Note: the PDK is modified. The flow below ran on IHP SG13G2 with a modified .lib file, in which the cells' delays, pin capacitances and power were randomly rescaled. The results are therefore not those of the original IHP SG13G2. The other PDK files (.lef, .gds, wire RC) are unchanged.

File: src/rtl/dmux_pkg.sv
// Shared constants for the 4-way registered demultiplexer.
// Lane select codes, lane count and the stats counter width.
package dmux_pkg;

    localparam logic [1:0] SEL_A = 2'b00;
    localparam logic [1:0] SEL_B = 2'b01;
    localparam logic [1:0] SEL_C = 2'b10;
    localparam logic [1:0] SEL_D = 2'b11;

    localparam int NUM_LANES = 4;
    localparam int STAT_W    = 8;

endpackage

File: src/rtl/dmux_lane_buf.sv
// Single-entry holding register with load and valid/ready drain.
// A load always wins over a drain on the same edge.
module dmux_lane_buf #(
    parameter int WIDTH = 16
) (
    input  logic             clk,
    input  logic             reset,
    input  logic             load,
    input  logic [WIDTH-1:0] din,
    input  logic             ready,
    output logic [WIDTH-1:0] dout,
    output logic             valid
);

    always_ff @(posedge clk or posedge reset) begin
        if (reset) begin
            dout  <= '0;
            valid <= 1'b0;
        end else if (load) begin
            dout  <= din;
            valid <= 1'b1;
        end else if (valid && ready) begin
            valid <= 1'b0;
        end
    end

endmodule

File: src/rtl/dmux4way16_buf.sv
// Registered 4-way demux into independent single-entry lane buffers.
// Optional per-lane acceptance counters with DMUX4WAY16_STATS_EN.
module dmux4way16_buf
    import dmux_pkg::*;
#(
    parameter int WIDTH = 16
) (
    input  logic             clk,
    input  logic             reset,
    input  logic [WIDTH-1:0] in,
    input  logic [1:0]       sel,
    input  logic             in_valid,
    output logic             in_ready,
    output logic [WIDTH-1:0] a,
    output logic [WIDTH-1:0] b,
    output logic [WIDTH-1:0] c,
    output logic [WIDTH-1:0] d,
    output logic             a_valid,
    output logic             b_valid,
    output logic             c_valid,
    output logic             d_valid,
    input  logic             a_ready,
    input  logic             b_ready,
    input  logic             c_ready,
    input  logic             d_ready
`ifdef DMUX4WAY16_STATS_EN
    ,
    output logic [STAT_W-1:0] a_count,
    output logic [STAT_W-1:0] b_count,
    output logic [STAT_W-1:0] c_count,
    output logic [STAT_W-1:0] d_count
`endif
);

    logic [NUM_LANES-1:0] vld;
    logic [NUM_LANES-1:0] rdy;
    logic [NUM_LANES-1:0] hit;
    logic [NUM_LANES-1:0] load;
    logic [WIDTH-1:0]     dat [NUM_LANES];

    assign rdy = {d_ready, c_ready, b_ready, a_ready};

    always_comb begin
        hit = '0;
        unique case (sel)
            SEL_A: hit = 4'b0001;
            SEL_B: hit = 4'b0010;
            SEL_C: hit = 4'b0100;
            SEL_D: hit = 4'b1000;
        endcase
    end

    // Only the addressed lane gates the producer.
    assign in_ready = |(hit & (~vld | rdy));
    assign load     = (in_valid && in_ready) ? hit : '0;

    for (genvar i = 0; i < NUM_LANES; i++) begin : g_lane
        dmux_lane_buf #(.WIDTH(WIDTH)) u_buf (
            .clk   (clk),
            .reset (reset),
            .load  (load[i]),
            .din   (in),
            .ready (rdy[i]),
            .dout  (dat[i]),
            .valid (vld[i])
        );
    end

    assign a       = dat[0];
    assign b       = dat[1];
    assign c       = dat[2];
    assign d       = dat[3];
    assign a_valid = vld[0];
    assign b_valid = vld[1];
    assign c_valid = vld[2];
    assign d_valid = vld[3];

`ifdef DMUX4WAY16_STATS_EN
    logic [STAT_W-1:0] cnt [NUM_LANES];

    always_ff @(posedge clk or posedge reset) begin
        if (reset) begin
            for (int i = 0; i < NUM_LANES; i++) cnt[i] <= '0;
        end else begin
            for (int i = 0; i < NUM_LANES; i++)
                if (load[i]) cnt[i] <= cnt[i] + STAT_W'(1);
        end
    end

    assign a_count = cnt[0];
    assign b_count = cnt[1];
    assign c_count = cnt[2];
    assign d_count = cnt[3];
`endif

endmodule

File: config.mk
export PLATFORM = ihp-sg13g2
export DESIGN_NAME = dmux4way16_buf
export DESIGN_NICKNAME = d
export VERILOG_FILES = /design/src/rtl/dmux_pkg.sv /design/src/rtl/dmux_lane_buf.sv /design/src/rtl/dmux4way16_buf.sv
export SDC_FILE = /design/constraint.sdc
export NUM_CORES = 1
export LEC_CHECK = 0
export ABC_AREA = 1
export BUFFER_PORTS_ARGS = -buffer_cell sg13g2_buf_2
export CORE_ASPECT_RATIO = 0.9
export CORE_UTILIZATION = 52
export CTS_CLUSTER_DIAMETER = 30
export DETAILED_ROUTE_END_ITERATION = 12
export LIB_FILES = /design/modified/sg13g2_stdcell_typ_1p20V_25C.lib
export PLACE_DENSITY_LB_ADDON = 0.25
export RECOVER_POWER = 50
export SLEW_MARGIN = 20
export SYNTH_ARGS = -nofsm -noshare
export SYNTH_HDL_FRONTEND = slang
export SYNTH_SLANG_ARGS = --single-unit
File: constraint.sdc
create_clock -name clk -period 1.9 [get_ports clk]
set_input_delay 0.19 -clock clk [delete_from_list [all_inputs] [get_ports clk]]
set_output_delay 0.19 -clock clk [all_outputs]
set_load 0.1 [all_outputs]
File: ihp-sg13g2_excerpts/config.mk
# Some lines of ihp-sg13g2/config.mk
# The design's config.mk overrides what is set with ?=.
export DONT_USE_CELLS += \
sg13g2_lgcp_1 \
sg13g2_sighold \
sg13g2_slgcp_1 \
sg13g2_dfrbp_2
export MIN_ROUTING_LAYER    ?= Metal2
export MAX_ROUTING_LAYER    ?= Metal5
File: ihp-sg13g2_excerpts/tech.lef
# Some lines of ihp-sg13g2/lef/sg13g2_tech.lef
LAYER Metal2
  TYPE ROUTING ;
  DIRECTION VERTICAL ;
  PITCH 0.48 ;
  WIDTH 0.20 ;
END Metal2
LAYER Metal3
  TYPE ROUTING ;
  DIRECTION HORIZONTAL ;
  PITCH 0.42 ;
  WIDTH 0.20 ;
END Metal3
LAYER Metal4
  TYPE ROUTING ;
  DIRECTION VERTICAL ;
  PITCH 0.48 ;
  WIDTH 0.20 ;
END Metal4
LAYER Metal5
  TYPE ROUTING ;
  DIRECTION HORIZONTAL ;
  PITCH 0.42 ;
  WIDTH 0.20 ;
END Metal5
# Some lines of ihp-sg13g2/lef/sg13g2_stdcell.lef
SITE CoreSite
  CLASS CORE ;
  SIZE 0.48 BY 3.78 ;
END CoreSite
File: ihp-sg13g2_excerpts/setRC.tcl
# Some lines of ihp-sg13g2/setRC.tcl
# kohm/um and pF/um, for estimates until the routed wires are extracted.
set_layer_rc -layer Metal2 -resistance 2.53519E-03 -capacitance 1.69121E-04
set_layer_rc -layer Metal3 -resistance 1.54329E-03 -capacitance 1.82832E-04
set_layer_rc -layer Metal4 -resistance 6.31424E-04 -capacitance 1.66454E-04
set_layer_rc -layer Metal5 -resistance 6.84051E-04 -capacitance 8.57431E-05
set_wire_rc -signal -resistance 2.07259E-03 -capacitance 1.73072E-04
set_wire_rc -clock -resistance 2.48603E-03 -capacitance 1.44812E-04
File: ihp-sg13g2_excerpts/modified/cells.lib
/* modified .lib: these are not the original PDK's values */
/* An excerpt, not the whole library; the values are the modified ones that the flow read. Cells:
   for some kinds of gate, the type with the most instances after synthesis of the first run. Some
   cells of the worst setup path after layout of the first run are included. Delay tables are given
   for some arcs of that path, cut to the rows and columns near its slews and loads. The other
   tables are samples, cut to their first index points. Everything else is left out. */
/* /design/modified/sg13g2_stdcell_typ_1p20V_25C.lib (modified) */
library (sg13g2_stdcell_typ_1p20V_25C) {
  delay_model : table_lookup;
  capacitive_load_unit (1,pf);
  leakage_power_unit : "1pW";
  time_unit : "1ns";
  voltage_unit : "1V";
  input_threshold_pct_fall : 50;
  input_threshold_pct_rise : 50;
  nom_voltage : 1.2;
  output_threshold_pct_fall : 50;
  output_threshold_pct_rise : 50;
  slew_lower_threshold_pct_fall : 20;
  slew_lower_threshold_pct_rise : 20;
  slew_upper_threshold_pct_fall : 80;
  slew_upper_threshold_pct_rise : 80;
  power_lut_template (POWER_7x7ds1) {
    variable_1 : input_transition_time;
    variable_2 : total_output_net_capacitance;
  }
  lu_table_template (TIMING_DELAY_7x7ds1) {
    variable_1 : input_net_transition;
    variable_2 : total_output_net_capacitance;
  }
  power_lut_template (passive_POWER_7x1ds1) {
    variable_1 : input_transition_time;
  }
  cell (sg13g2_a21o_1) {
    area : 12.7008;
    cell_leakage_power : 123.471;
    pin (X) {
      direction : "output";
      function : "((A1*A2)+B1)";
      max_capacitance : 0.3;
      timing () {
        related_pin : "A1";
        timing_sense : positive_unate;
        timing_type : combinational;
        cell_rise (TIMING_DELAY_7x7ds1) {
          index_1 ("0.0186, 0.0966, 0.174");
          index_2 ("0.001, 0.0234, 0.039");
          values ( \
            "0.0654226, 0.122683, 0.158333", \
            "0.0944808, 0.151842, 0.187475", \
            "0.115074, 0.173345, 0.209006" \
          );
        }
      }
    }
    pin (A1) {
      direction : "input";
      capacitance : 0.0033698;
    }
    pin (A2) {
      direction : "input";
      capacitance : 0.0034811;
    }
    pin (B1) {
      direction : "input";
      capacitance : 0.00326322;
    }
  }
  cell (sg13g2_buf_1) {
    area : 7.2576;
    pin (X) {
      direction : "output";
      function : "A";
      max_capacitance : 0.3;
      timing () {
        related_pin : "A";
        timing_sense : positive_unate;
        timing_type : combinational;
        cell_rise (TIMING_DELAY_7x7ds1) {
          index_1 ("0.0186, 0.0966, 0.174, 0.3294");
          index_2 ("0.001, 0.0234, 0.039");
          values ( \
            "0.0387667, 0.0899457, 0.123935", \
            "0.06472, 0.116398, 0.150443", \
            "0.0809546, 0.133208, 0.167188", \
            "0.103668, 0.158109, 0.192025" \
          );
        }
      }
    }
    pin (A) {
      direction : "input";
      capacitance : 0.00237656;
    }
  }
  cell (sg13g2_buf_2) {
    area : 9.072;
    cell_leakage_power : 74.4334;
    pin (X) {
      direction : "output";
      function : "A";
      max_capacitance : 0.6;
      internal_power () {
        related_pin : "A";
        rise_power (POWER_7x7ds1) {
          index_1 ("0.0186, 0.0966, 0.174");
          index_2 ("0.001, 0.0468");
          values ( \
            "0.0101992, 0.0112343", \
            "0.00992125, 0.0106936", \
            "0.0100005, 0.0104205" \
          );
        }
      }
    }
    pin (A) {
      direction : "input";
      capacitance : 0.00275022;
    }
  }
  cell (sg13g2_dfrbpq_1) {
    area : 48.9888;
    cell_leakage_power : 245.048;
    pin (Q) {
      direction : "output";
      function : "IQ";
      max_capacitance : 0.3;
      timing () {
        related_pin : "CLK";
        timing_sense : non_unate;
        timing_type : rising_edge;
        cell_rise (TIMING_DELAY_7x7ds1) {
          index_1 ("0.0186, 0.0966, 0.174");
          index_2 ("0.001, 0.0234");
          values ( \
            "0.175069, 0.248143", \
            "0.217149, 0.290866", \
            "0.245898, 0.31948" \
          );
        }
      }
    }
    pin (CLK) {
      direction : "input";
      capacitance : 0.00304665;
      internal_power () {
        rise_power (passive_POWER_7x1ds1) {
          index_1 ("0.0186, 0.0966");
          values ( \
            "0.0109363, 0.0105539" \
          );
        }
      }
    }
    pin (D) {
      direction : "input";
      capacitance : 0.00156158;
    }
    pin (RESET_B) {
      direction : "input";
      capacitance : 0.00559533;
    }
    ff (IQ,IQN) {
      clear : "RESET_B'";
      clocked_on : "CLK";
      next_state : "D";
    }
  }
  cell (sg13g2_inv_1) {
    area : 5.4432;
    cell_leakage_power : 39.692;
    pin (Y) {
      direction : "output";
      function : "!(A)";
      max_capacitance : 0.3;
      timing () {
        related_pin : "A";
        timing_sense : negative_unate;
        timing_type : combinational;
        cell_fall (TIMING_DELAY_7x7ds1) {
          index_1 ("0.0186, 0.0966");
          index_2 ("0.001, 0.0234, 0.039");
          values ( \
            "0.0165036, 0.059883, 0.0884846", \
            "0.0329379, 0.0978155, 0.12905" \
          );
        }
      }
    }
    pin (A) {
      direction : "input";
      capacitance : 0.00369901;
    }
  }
  cell (sg13g2_nand2_2) {
    area : 10.8864;
    cell_leakage_power : 88.3273;
    pin (Y) {
      direction : "output";
      function : "!(A*B)";
      max_capacitance : 0.6;
      timing () {
        related_pin : "A";
        timing_sense : negative_unate;
        timing_type : combinational;
        cell_rise (TIMING_DELAY_7x7ds1) {
          index_1 ("0.0186, 0.0966");
          index_2 ("0.001, 0.0468");
          values ( \
            "0.017787, 0.075423", \
            "0.0339056, 0.112536" \
          );
        }
      }
    }
    pin (A) {
      direction : "input";
      capacitance : 0.00603895;
    }
    pin (B) {
      direction : "input";
      capacitance : 0.00617018;
    }
  }
  cell (sg13g2_nor2_1) {
    area : 7.2576;
    cell_leakage_power : 34.8279;
    pin (Y) {
      direction : "output";
      function : "!(A+B)";
      max_capacitance : 0.3;
      timing () {
        related_pin : "A";
        timing_sense : negative_unate;
        timing_type : combinational;
        cell_rise (TIMING_DELAY_7x7ds1) {
          index_1 ("0.0186, 0.0966, 0.174");
          index_2 ("0.001, 0.0234");
          values ( \
            "0.0289441, 0.119313", \
            "0.0452713, 0.140788", \
            "0.0541429, 0.159525" \
          );
        }
      }
      internal_power () {
        related_pin : "B";
        rise_power (POWER_7x7ds1) {
          index_1 ("0.0186, 0.0966, 0.174");
          index_2 ("0.001, 0.0234");
          values ( \
            "0.00242614, 0.00287993", \
            "0.00233554, 0.00260482", \
            "0.0025029, 0.0025808" \
          );
        }
      }
    }
    pin (A) {
      direction : "input";
      capacitance : 0.00310149;
    }
    pin (B) {
      direction : "input";
      capacitance : 0.00297744;
    }
  }
  cell (sg13g2_o21ai_1) {
    area : 9.072;
    cell_leakage_power : 58.2544;
    pin (Y) {
      direction : "output";
      function : "!((A1+A2)*B1)";
      max_capacitance : 0.3;
      timing () {
        related_pin : "A1";
        timing_sense : negative_unate;
        timing_type : combinational;
        cell_rise (TIMING_DELAY_7x7ds1) {
          index_1 ("0.0186, 0.0966, 0.174");
          index_2 ("0.001, 0.0234, 0.039");
          values ( \
            "0.0487943, 0.163248, 0.241618", \
            "0.0696043, 0.186903, 0.265481", \
            "0.0831353, 0.207148, 0.286013" \
          );
        }
      }
    }
    pin (A1) {
      direction : "input";
      capacitance : 0.00458531;
    }
    pin (A2) {
      direction : "input";
      capacitance : 0.00454322;
    }
    pin (B1) {
      direction : "input";
      capacitance : 0.0043651;
    }
  }
}
Results with the modified .lib:
The excerpt's cells in the synthesized netlist of the first run
cells by type
  cell type                     number  area of all instances (um^2)
  nor2_1                        140     1016.1
  dfrbpq_1                      68      3331.2
  inv_1                         9       49.0
  buf_2                         7       63.5
  buf_1                         6       43.5
  nand2_2                       4       43.5
  o21ai_1                       2       18.1
  a21o_1                        1       12.7
  types not in the excerpt (8)  77      742.1
  all cells                     314     5319.8

Worst setup path after layout of the first run, arc by arc
Loads are pin plus wire capacitance. Wire resistance can move a delay away from a plain table lookup.

launch
  path type = flip-flop to flip-flop
  launch clock arrival = 0.2495 ns

arcs
  cell type  pins      transitions   input wire delay (ns)  slew at the input (ns)  fanout  load capacitance (pF)  arc delay (ns)
  dfrbpq_1   CLK to Q  rise to rise  0.0000                 0.0254                  2       0.0131                 0.2180
  inv_1      A to Y    rise to fall  0.0001                 0.0692                  1       0.0036                 0.0339
  nor2_1     B to Y    fall to rise  0.0000                 0.0221                  2       0.0097                 0.0608
  nor2_1     B to Y    rise to fall  0.0001                 0.0654                  1       0.0048                 0.0318
  nor2_1     A to Y    fall to rise  0.0000                 0.0241                  2       0.0121                 0.0751
  nand2_1    B to Y    rise to fall  0.0002                 0.0789                  2       0.0126                 0.0930
  nand2_2    A to Y    fall to rise  0.0001                 0.0750                  7       0.0276                 0.0715
  buf_1      A to X    rise to rise  0.0003                 0.0636                  8       0.0350                 0.1304
  buf_1      A to X    rise to rise  0.0005                 0.1157                  8       0.0364                 0.1485
  buf_1      A to X    rise to rise  0.0007                 0.1200                  8       0.0344                 0.1452
  nor3_1     C to Y    rise to fall  0.0002                 0.1138                  1       0.0054                 0.0450
  nor2_1     A to Y    fall to rise  0.0000                 0.0358                  1       0.0066                 0.0553

end of the path
  arrival time = 1.3601 ns
  data required time = 2.0104 ns
  path slack = 0.6503 ns

Results with the modified .lib:
==> qor.txt, run 1 <==
Hold Slack -> 104 ps
Final Skew -> 2.74 ps
Die Ht -> 131 um
Dpl hpwl -> 9.08 mm
IO Pins -> 94
Row cnt -> 25
Final setup viols -> 0
CP max FO -> 8
Initial antenna violation count -> 0
Final non-filler cell total -> 456
MaxCap Viol Count -> 0
XOR/XNOR Fraction of Synth Area -> 0
Failing checks -> fanout limit
Post-synthesis compound-gate area fraction -> 0.00580
Yosys warnings -> 1
N_taps -> 0
Post-synthesis mux area share -> 0
Post-Place Cells -> 427
Simple-Gate Fraction of Synth Area -> 0.327
Vias in the first global route -> 2757
Metal3 WL -> 5.41 mm
Number of diodes -> 0
Mapped Cells -> 314
Total setup buffers inserted after CTS -> 0
Rel. slew slack -> 0.864
Mapped cell area -> 5320 um^2
Fin. Hold Viols -> 0
Number of synthesized register bits -> 68
Crit-path cells -> inv_1, nor2_1, nor2_1, nor2_1, nand2_1, nand2_2, buf_1, buf_1, buf_1, nor3_1, nor2_1
Core Region -> 10000 um^2
Max-fanout violation count -> 1
Die area -> 18500 um^2
Metal4 Wirelength -> 188 um
Synth top area cells -> dfrbpq_1 (63%), nor2_1 (19%), nor3_1 (11%)
# nets final -> 471
Most frequent cells in the layout -> nor2_1 (140), buf_2 (72), dfrbpq_1 (68), buf_1 (68), nor3_1 (64)
Worst slew pin tran -> 340 ps
Detailed-route via count -> 2549
Input/output buffers -> 93
CP dominant cell by count -> nor2_1
Remaining DRCs -> 0
CTS tree -> done
Total track usage -> 0.0878
Sequential share of the synthesized area -> 0.626
Synth top area share -> 0.626
DR iter-0 viols -> 168
Cts bufs inserted -> 17
WP data required -> 2010 ps
DRT antenna net count -> 0
Fraction of layout cells with a size suffix above 1 -> 0.221
Largest net degree at the start of global routing -> 17
Post-synth top area cell -> dfrbpq_1
Setup CP Type -> reg -> reg
Largest family of logic cells by synthesized area -> simple AND/OR/NAND/NOR gates
Syn_nets -> 339
Max Clk Rate -> 800 MHz
DRT Metal2 WL -> 6.01 mm
Max rail drop VDD -> 6500 uV
Skew-Pair Late Insertion Delay -> 250 ps
Slew Viols, Final -> 0
# H-tree levels -> 4
Resize count post-CTS -> 0
GRT busiest layer -> Metal2
Crit end category -> register
Initial Util -> 0.531
CP arrival -> 1360 ps
Minimum clock period -> 1250 ps
WL/cell -> 25.5 um
Metal3 GRT Util -> 0.147
Metal4 Resource Use GR -> 0
Syn Area/Cell -> 16.9 um^2
Synth-to-Final Area Change -> 26.2%
Die X -> 142 um
CP max-delay cell -> dfrbpq_1
Most common cell after layout, fill and taps aside -> nor2_1
Clock Tree Root -> buf_4
Total length of routed wires -> 11.6 mm
CTS sink cnt -> 68
Startpoint Class -> register
Status -> finished with violations
Metal2 GRT Util -> 0.210
Placer Congestion -> 0.519
Hold crit path type -> in -> reg
Global-route wire length before repair -> 18.2 mm
Unrepaired setup endpoints after global routing -> false
Vias per cell -> 5.59
Netlist cell types -> 16
Reg clk slew, reported paths -> 30 ps
Remaining global-route overflow -> 0
Drt first pass iters -> 5
CTS Hold Bufs -> 0
Total negative slack -> 0 ps
P per Cell Area -> 790 nW/um^2
Fin util -> 0.670
Crit share post-route -> 0.658
Lkg Pwr -> 0.137 uW
Clock Path Buffers -> 2
Tot Pwr -> 5300 uW
Slowest stage delay, CP -> 220 ps
-- state kept, by name, indices dropped and copies added, names as in the netlist --
signal              count
g_lane.u_buf.dout      64
g_lane.u_buf.valid      4
-- power by group --
part / switching [uW] / internal [uW] / total [uW]
Sequential: 113 / 2290 / 2410
Combinational: 1410 / 276 / 1690
Clock: 422 / 787 / 1210
-- cell usage after synthesis --
cell        n
a21o_1      1
nor2b_2     1
inv_1       9
buf_4       1
nand2_2     4
nor2_1    140
o21ai_1     2
dfrbpq_1   68
nor3_1     64
inv_2       3
buf_2       7
buf_8       1
buf_1       6
nor3_2      4
nand2_1     2
nor2b_1     1
-- critical path, delay by kind of cell, from the launching register on --
kind                   cells  cell delay, ps
buffers and inverters      4             460
and+or+nand+nor            7             430
DFF                        1             220
-- final timing paths --
path	from	to	slack, ps	cells after the start
max	g_lane[3].u_buf.valid$_DFFE_PP0P_	g_lane[1].u_buf.dout[5]$_DFFE_PP0P_	650	11
min	c_ready	g_lane[2].u_buf.valid$_DFFE_PP0P_	100	3
max reg2reg	g_lane[3].u_buf.valid$_DFFE_PP0P_	g_lane[1].u_buf.dout[5]$_DFFE_PP0P_	650	11
min reg2reg	g_lane[1].u_buf.dout[10]$_DFFE_PP0P_	g_lane[1].u_buf.dout[10]$_DFFE_PP0P_	290	2
max in group asynchronous	reset	g_lane[2].u_buf.dout[0]$_DFFE_PP0P_	1120	5
min in group asynchronous	reset	g_lane[2].u_buf.dout[2]$_DFFE_PP0P_	200	2
-- area by class of cell --
type / instances / area, um^2
sequential: 68 / 3330
fill: 545 / 3310
multi-input combinational: 219 / 1770
timing repair buffer: 128 / 1040
clock buffer: 29 / 501
inverter: 12 / 70.8
-- through the flow --
step	setup slack [ps]	instance area, um^2
after CTS	677	6770
after detailed placement	654	6270
after global placement	726	6270
after floorplan	317	5320
final	650	6710
after global routing	547	6710
-- layer usage --
layer / up-vias / part of all wire
Metal1: 1336 / -
Metal2: 1165 / 0.52
Metal3: 48 / 0.47
Metal4: 0 / 0.016
Metal5: - / 0
-- cells by family after synthesis --
| kind of cell | Yosys count |
|---|---|
| flops | 68 |
| buf+inv | 27 |
| simple gates | 216 |
| compound gates | 3 |
Power figures use the tool's default switching activity.
==> inputs of run 2 (changes only) <==
clock period = 1.2 ns   (was 1.9 ns; I/O delays follow)
Results with the modified .lib:
==> qor.txt, run 2 (same netlist as run 1, synthesis figures left out) <==
CTS Hold Bufs -> 0
Hold Slack -> 31.5 ps
Number of diodes -> 0
Core Region -> 10000 um^2
DR iter-0 viols -> 182
Minimum clock period -> 994 ps
Hold depth -> 3
Min-delay src -> c_ready
Total length of routed wires -> 11.5 mm
Largest register FFs -> 64
Initial Util -> 0.531
IO Pins -> 94
Max rail drop VDD -> 8430 uV
Startpoint Class -> register
Filler cells -> 521
Most common cell after layout, fill and taps aside -> nor2_1
MaxCap Viol Count -> 0
Resize count post-CTS -> 0
Cts bufs inserted -> 17
Vias in the first global route -> 2730
Reg with most FFs -> g_lane.u_buf.dout
Remaining global-route overflow -> 0
Global-route wire length before repair -> 18.1 mm
Reg2Reg Launch Point -> g_lane[0].u_buf.valid$_DFFE_PP0P_
Rel. slew slack -> 0.866
Hold crit path type -> in -> reg
Largest net degree at the start of global routing -> 17
Clock Tree Root -> buf_4
N_taps -> 0
CP max FO -> 2
Detailed-route via count -> 2547
Input/output buffers -> 93
R2r endpoint -> g_lane[3].u_buf.dout[15]$_DFFE_PP0P_
Clock network power share -> 0.229
Placer Congestion -> 0.515
Max Clk Rate -> 1010 MHz
Total negative slack -> 0 ps
Fraction of layout cells with a size suffix above 1 -> 0.241
Switch share -> 0.365
Setup CP Type -> reg -> out
Reg clk slew, reported paths -> 30 ps
Die Ht -> 131 um
Failing checks -> fanout limit
Slew Viols, Final -> 0
# nets final -> 474
Crit end category -> output port
Crit share post-route -> 0.829
Status -> finished with violations
Seq pwr share -> 0.453
FF-to-FF path depth -> 10
Max-fanout violation count -> 1
CP arrival -> 870 ps
Total track usage -> 0.0885
Min setup slack post-route -> 206 ps
Net Sw Power -> 3070 uW
CTS sink cnt -> 68
Internal power -> 5350 uW
Skew-Pair Late Insertion Delay -> 250 ps
Drt first pass iters -> 4
Die area -> 18500 um^2
Placed cell areas -> 6330 um^2
Row cnt -> 25
Final Skew -> 2.86 ps
DRT antenna net count -> 0
Reg2reg setup slack -> 240 ps
# H-tree levels -> 4
Total setup buffers inserted after CTS -> 0
WP data required -> 1080 ps
Worst slew pin tran -> 336 ps
Initial antenna violation count -> 0
Fin. Hold Viols -> 0
Lkg Pwr -> 0.137 uW
Clock Path Buffers -> 2
Synth-to-Final Area Change -> 27.4%
Remaining DRCs -> 0
WL/cell -> 25.0 um
Die X -> 142 um
Unrepaired setup endpoints after global routing -> false
Biggest regs -> g_lane.u_buf.dout x64, g_lane.u_buf.valid x4
P per Cell Area -> 1240 nW/um^2
Most frequent cells in the layout -> nor2_1 (137), buf_2 (74), buf_1 (71), dfrbpq_1 (65), nor3_1 (64)
Finished Cell Area -> 6770 um^2
CTS tree -> done
Minimum setup slack after placement -> 218 ps
Combinational share of power -> 0.317
Dpl hpwl -> 9.15 mm
Hold worst-path end -> g_lane[2].u_buf.valid$_DFFE_PP0P_
Final setup viols -> 0
Vias per cell -> 5.52
## run 2: changes by cell type in the layout (fill, tap and decap cells not counted)
cell and delta:
buf_1 +3, dfrbpq_1 -3, dfrbpq_2 +3, nor2_1 -3, nor2_2 +3, buf_2 +2, inv_1 -1, inv_2 +1
nand2_1 -1, nand2_2 +1
## run 2: worst max-delay path by stage
stage / from / endpoint / slack [ps] / cells after the start
2_1_floorplan: g_lane[3].u_buf.valid$_DFFE_PP0P_ / g_lane[3].u_buf.dout[0]$_DFFE_PP0P_ / -6 / 10
3_5_place_dp: sel[0] / g_lane[0].u_buf.dout[1]$_DFFE_PP0P_ / 220 / 11
5_1_grt: g_lane[0].u_buf.valid$_DFFE_PP0P_ / in_ready / 130 / 6
3_3_place_gp: sel[0] / g_lane[0].u_buf.dout[1]$_DFFE_PP0P_ / 260 / 11
4_1_cts: g_lane[0].u_buf.valid$_DFFE_PP0P_ / in_ready / 200 / 6
6_report: g_lane[0].u_buf.valid$_DFFE_PP0P_ / in_ready / 210 / 6
## run 2: through the flow
step                      power (uW)  std cells   util
final                           8420        461  0.676
after global routing            8710        461  0.676
after CTS                       8540        461  0.683
after detailed placement        6590        430  0.632
after global placement          6560        430  0.632
after floorplan                 5970        314      -
## run 2: power by group through the flow
stage          registers (uW)  clock network (uW)  logic [uW]
6_report                 3810                1930        2670
5_1_grt                  3860                2060        2790
4_1_cts                  3820                1960        2760
3_5_place_dp             3840                   0        2750
3_3_place_gp             3830                   0        2730
2_1_floorplan            5590                   0         388
## run 2: layout make-up
cell class              instances  area (um^2)  share of cell area
flip-flops and latches         68         3340               0.493
clock buffers                  31          515              0.0761
repair buffers                131         1060               0.157
multi-input cells             219         1790               0.264
inverters                      12         72.6              0.0107
## run 2: per-layer routing
metal   wire length (um)  share of wire  global-route usage  vias up
Metal1                 -              -                   -     1352
Metal3              5220           0.45               0.141       57
Metal2              6000           0.52               0.221     1136
Metal4               275          0.024            0.000982        2
Metal5                34         0.0029                   0        -
## run 2: worst max-delay path, cell delays in order, from the launching register on
cell and delay (ps):
dfrbpq_2 210, inv_1 30, nor2_1 80, nor2_1 50
nor2_2 50, nand2_2 60, buf_2 160
==> inputs of run 3 (changes only) <==
ABC_AREA = 0   (was 1)
CORE_UTILIZATION = 46   (was 52)
clock period = 0.9 ns   (was 1.2 ns; I/O delays follow)
Results with the modified .lib:
==> qor.txt, run 3 <==
Global-route wire length before repair -> 14.4 mm
Max-fanout violation count -> 1
N_taps -> 0
Initial antenna violation count -> 0
Syn_nets -> 183
Synth top area share -> 0.673
DRT Metal2 WL -> 5.20 mm
Rel. slew slack -> 0.924
# nets final -> 322
FF-to-FF path depth -> 5
Total track usage -> 0.0711
Die area -> 19300 um^2
MaxCap Viol Count -> 0
Remaining DRCs -> 0
Max Clk Rate -> 985 MHz
Biggest regs -> g_lane.u_buf.dout x64, g_lane.u_buf.valid x4
Synth-to-Final Area Change -> 32.7%
Lkg Pwr -> 0.168 uW
Internal power -> 7210 uW
Dpl hpwl -> 7.49 mm
Metal3 WL -> 4.46 mm
Crit end category -> output port
Slew Viols, Final -> 0
DR iter-0 viols -> 90
Metal4 Wirelength -> 27 um
Die Ht -> 133 um
Reg clk slew, reported paths -> 30 ps
CTS sink cnt -> 68
Final Skew -> 3.17 ps
R2r endpoint -> g_lane[1].u_buf.dout[11]$_DFFE_PP0P_
DRT antenna net count -> 0
Mapped cell area -> 4950 um^2
Placer Congestion -> 0.546
Yosys warnings -> 1
Startpoint Class -> register
IO Pins -> 94
Min setup slack post-route -> -116 ps
Min-delay src -> in_valid
Finished Cell Area -> 6570 um^2
Cts bufs inserted -> 17
Placed cell areas -> 5860 um^2
WP data required -> 810 ps
Remaining global-route overflow -> 0
Mapped Cells -> 158
Initial Util -> 0.481
Detailed-route via count -> 1672
Largest net degree at the start of global routing -> 17
Max rail drop VDD -> 13500 uV
WL/cell -> 31.3 um
Row cnt -> 25
Total length of routed wires -> 9.69 mm
Vias in the first global route -> 1905
CP arrival -> 930 ps
Fin. Hold Viols -> 0
Reg2reg setup slack -> 0 ps
CP max FO -> 2
Sequential share of the synthesized area -> 0.673
Unrepaired setup endpoints after global routing -> true
Netlist cell types -> 15
Core Region -> 10300 um^2
Final setup viols -> 2
Clock Path Buffers -> 2
Reg2Reg Launch Point -> g_lane[1].u_buf.valid$_DFFE_PP0P_
Input/output buffers -> 93
Clock network power share -> 0.241
P per Cell Area -> 1640 nW/um^2
Net Sw Power -> 3580 uW
Die X -> 144 um
Minimum clock period -> 1020 ps
Skew-Pair Late Insertion Delay -> 250 ps
Clock Tree Root -> buf_4
Post-synth top flop -> dfrbpq_1
Drt first pass iters -> 4
Switch share -> 0.332
Hold Slack -> 34.0 ps
Synth top area cells -> dfrbpq_1 (67%), mux2_1 (21%), buf_8 (2.9%)
Combinational share of power -> 0.295
Reg with most FFs -> g_lane.u_buf.dout
CTS tree -> done
Status -> finished with violations
Setup CP Type -> reg -> out
Top-count cell post-synth -> dfrbpq_1
Hold worst-path end -> g_lane[1].u_buf.valid$_DFFE_PP0P_
Syn Area/Cell -> 31.4 um^2
Most frequent cells in the layout -> buf_2 (107), dfrbpq_1 (65), mux2_1 (58), buf_8 (26), buf_1 (23)
Failing checks -> fanout limit, setup timing
Number of diodes -> 0
# H-tree levels -> 4
Crit share post-route -> 1.13
Vias per cell -> 5.39
Post-synth top area cell -> dfrbpq_1
Minimum setup slack after placement -> -11.4 ps
Hold crit path type -> in -> reg
Fraction of layout cells with a size suffix above 1 -> 0.487
Hold depth -> 3
Largest register FFs -> 64
Seq pwr share -> 0.463
Most common cell after layout, fill and taps aside -> buf_2
Worst slew pin tran -> 190 ps
Top cells by count, synth -> dfrbpq_1 (68), mux2_1 (58), buf_8 (6), mux2_2 (6), o21ai_1 (4)
Number of synthesized register bits -> 68
run 3: changes by cell type after synthesis, moves of 5 or more:
cell    change
inv_1       -8
nor3_1     -64
buf_2       -7
buf_8       +5
nor2_1    -140
mux2_1     +58
buf_1       -6
mux2_2      +6
run 3: critical path, cell delays in order (launching register included):
cell and delay [ps]:
dfrbpq_2 210, nand2b_1 70, buf_2 70, mux4_1 220, buf_8 100
run 3: kinds of logic (layout without fill, tap and decap cells):
family                 count (synthesis)  in the layout  share of synthesized area
flip-flops                            68             68                      0.673
buffers and inverters                 10            162                     0.0502
AND/OR/NAND/NOR                       11             11                     0.0256
AO/OA/AOI/OAI                          4              4                    0.00733
multiplexers                          65             65                      0.244
run 3: worst max-delay path by stage:
| stage | startpoint | to | slack [ps] | cells past startpoint |
|---|---|---|---|---|
| global placement | g_lane[3].u_buf.valid$_DFFE_PP0P_ | g_lane[3].u_buf.dout[2]$_DFFE_PP0P_ | 10 | 4 |
| global route | g_lane[0].u_buf.valid$_DFFE_PP0P_ | in_ready | -190 | 4 |
| CTS | g_lane[0].u_buf.valid$_DFFE_PP0P_ | in_ready | -110 | 4 |
| detailed placement | g_lane[2].u_buf.valid$_DFFE_PP0P_ | g_lane[2].u_buf.dout[8]$_DFFE_PP0P_ | -10 | 4 |
| floorplan | g_lane[0].u_buf.valid$_DFFE_PP0P_ | in_ready | -130 | 2 |
| finish | g_lane[0].u_buf.valid$_DFFE_PP0P_ | in_ready | -120 | 4 |
run 3: final cells by class:
class | count | area [um^2]
fillers | 491 | 3720
clock buffers | 32 | 523
multi-input cells | 80 | 1380
flip-flops and latches | 68 | 3340
inverters | 2 | 16.3
repair buffers | 128 | 1320
run 3: power groups by stage:
stage | clock [uW] | sequential, uW | combinational, uW
4_1_cts | 2630 | 5010 | 3190
3_5_place_dp | 0 | 5030 | 3170
3_3_place_gp | 0 | 5020 | 3150
2_1_floorplan | 0 | 7050 | 457
6_report | 2600 | 5000 | 3190
5_1_grt | 2770 | 5060 | 3280
run 3: per-stage QoR:
stage	total power (uW)	std cells	util	setup TNS, ps
after detailed placement	8200	269	0.569	-29.3
after floorplan	7510	158	-	-5520
after global placement	8180	269	0.569	0
final	10800	310	0.638	-116
after global routing	11100	310	0.638	-1570
after CTS	10800	304	0.627	-488
run 3: what timing repair did:
action	CTS	global route
endpoints found under the hold margin	0	2
setup buffers	3	6
pin swaps	0	1
endpoints found under the setup margin	9	58
resized for setup	10	12
hold buffers	0	2
run 3: routing by layer:
metal / track usage / share of wire / vias up
Metal3: 0.116 / 0.46 / 6
Metal4: 0 / 0.0028 / 0
Metal2: 0.177 / 0.54 / 752
Metal1: - / - / 914
Metal5: 0 / 0 / -
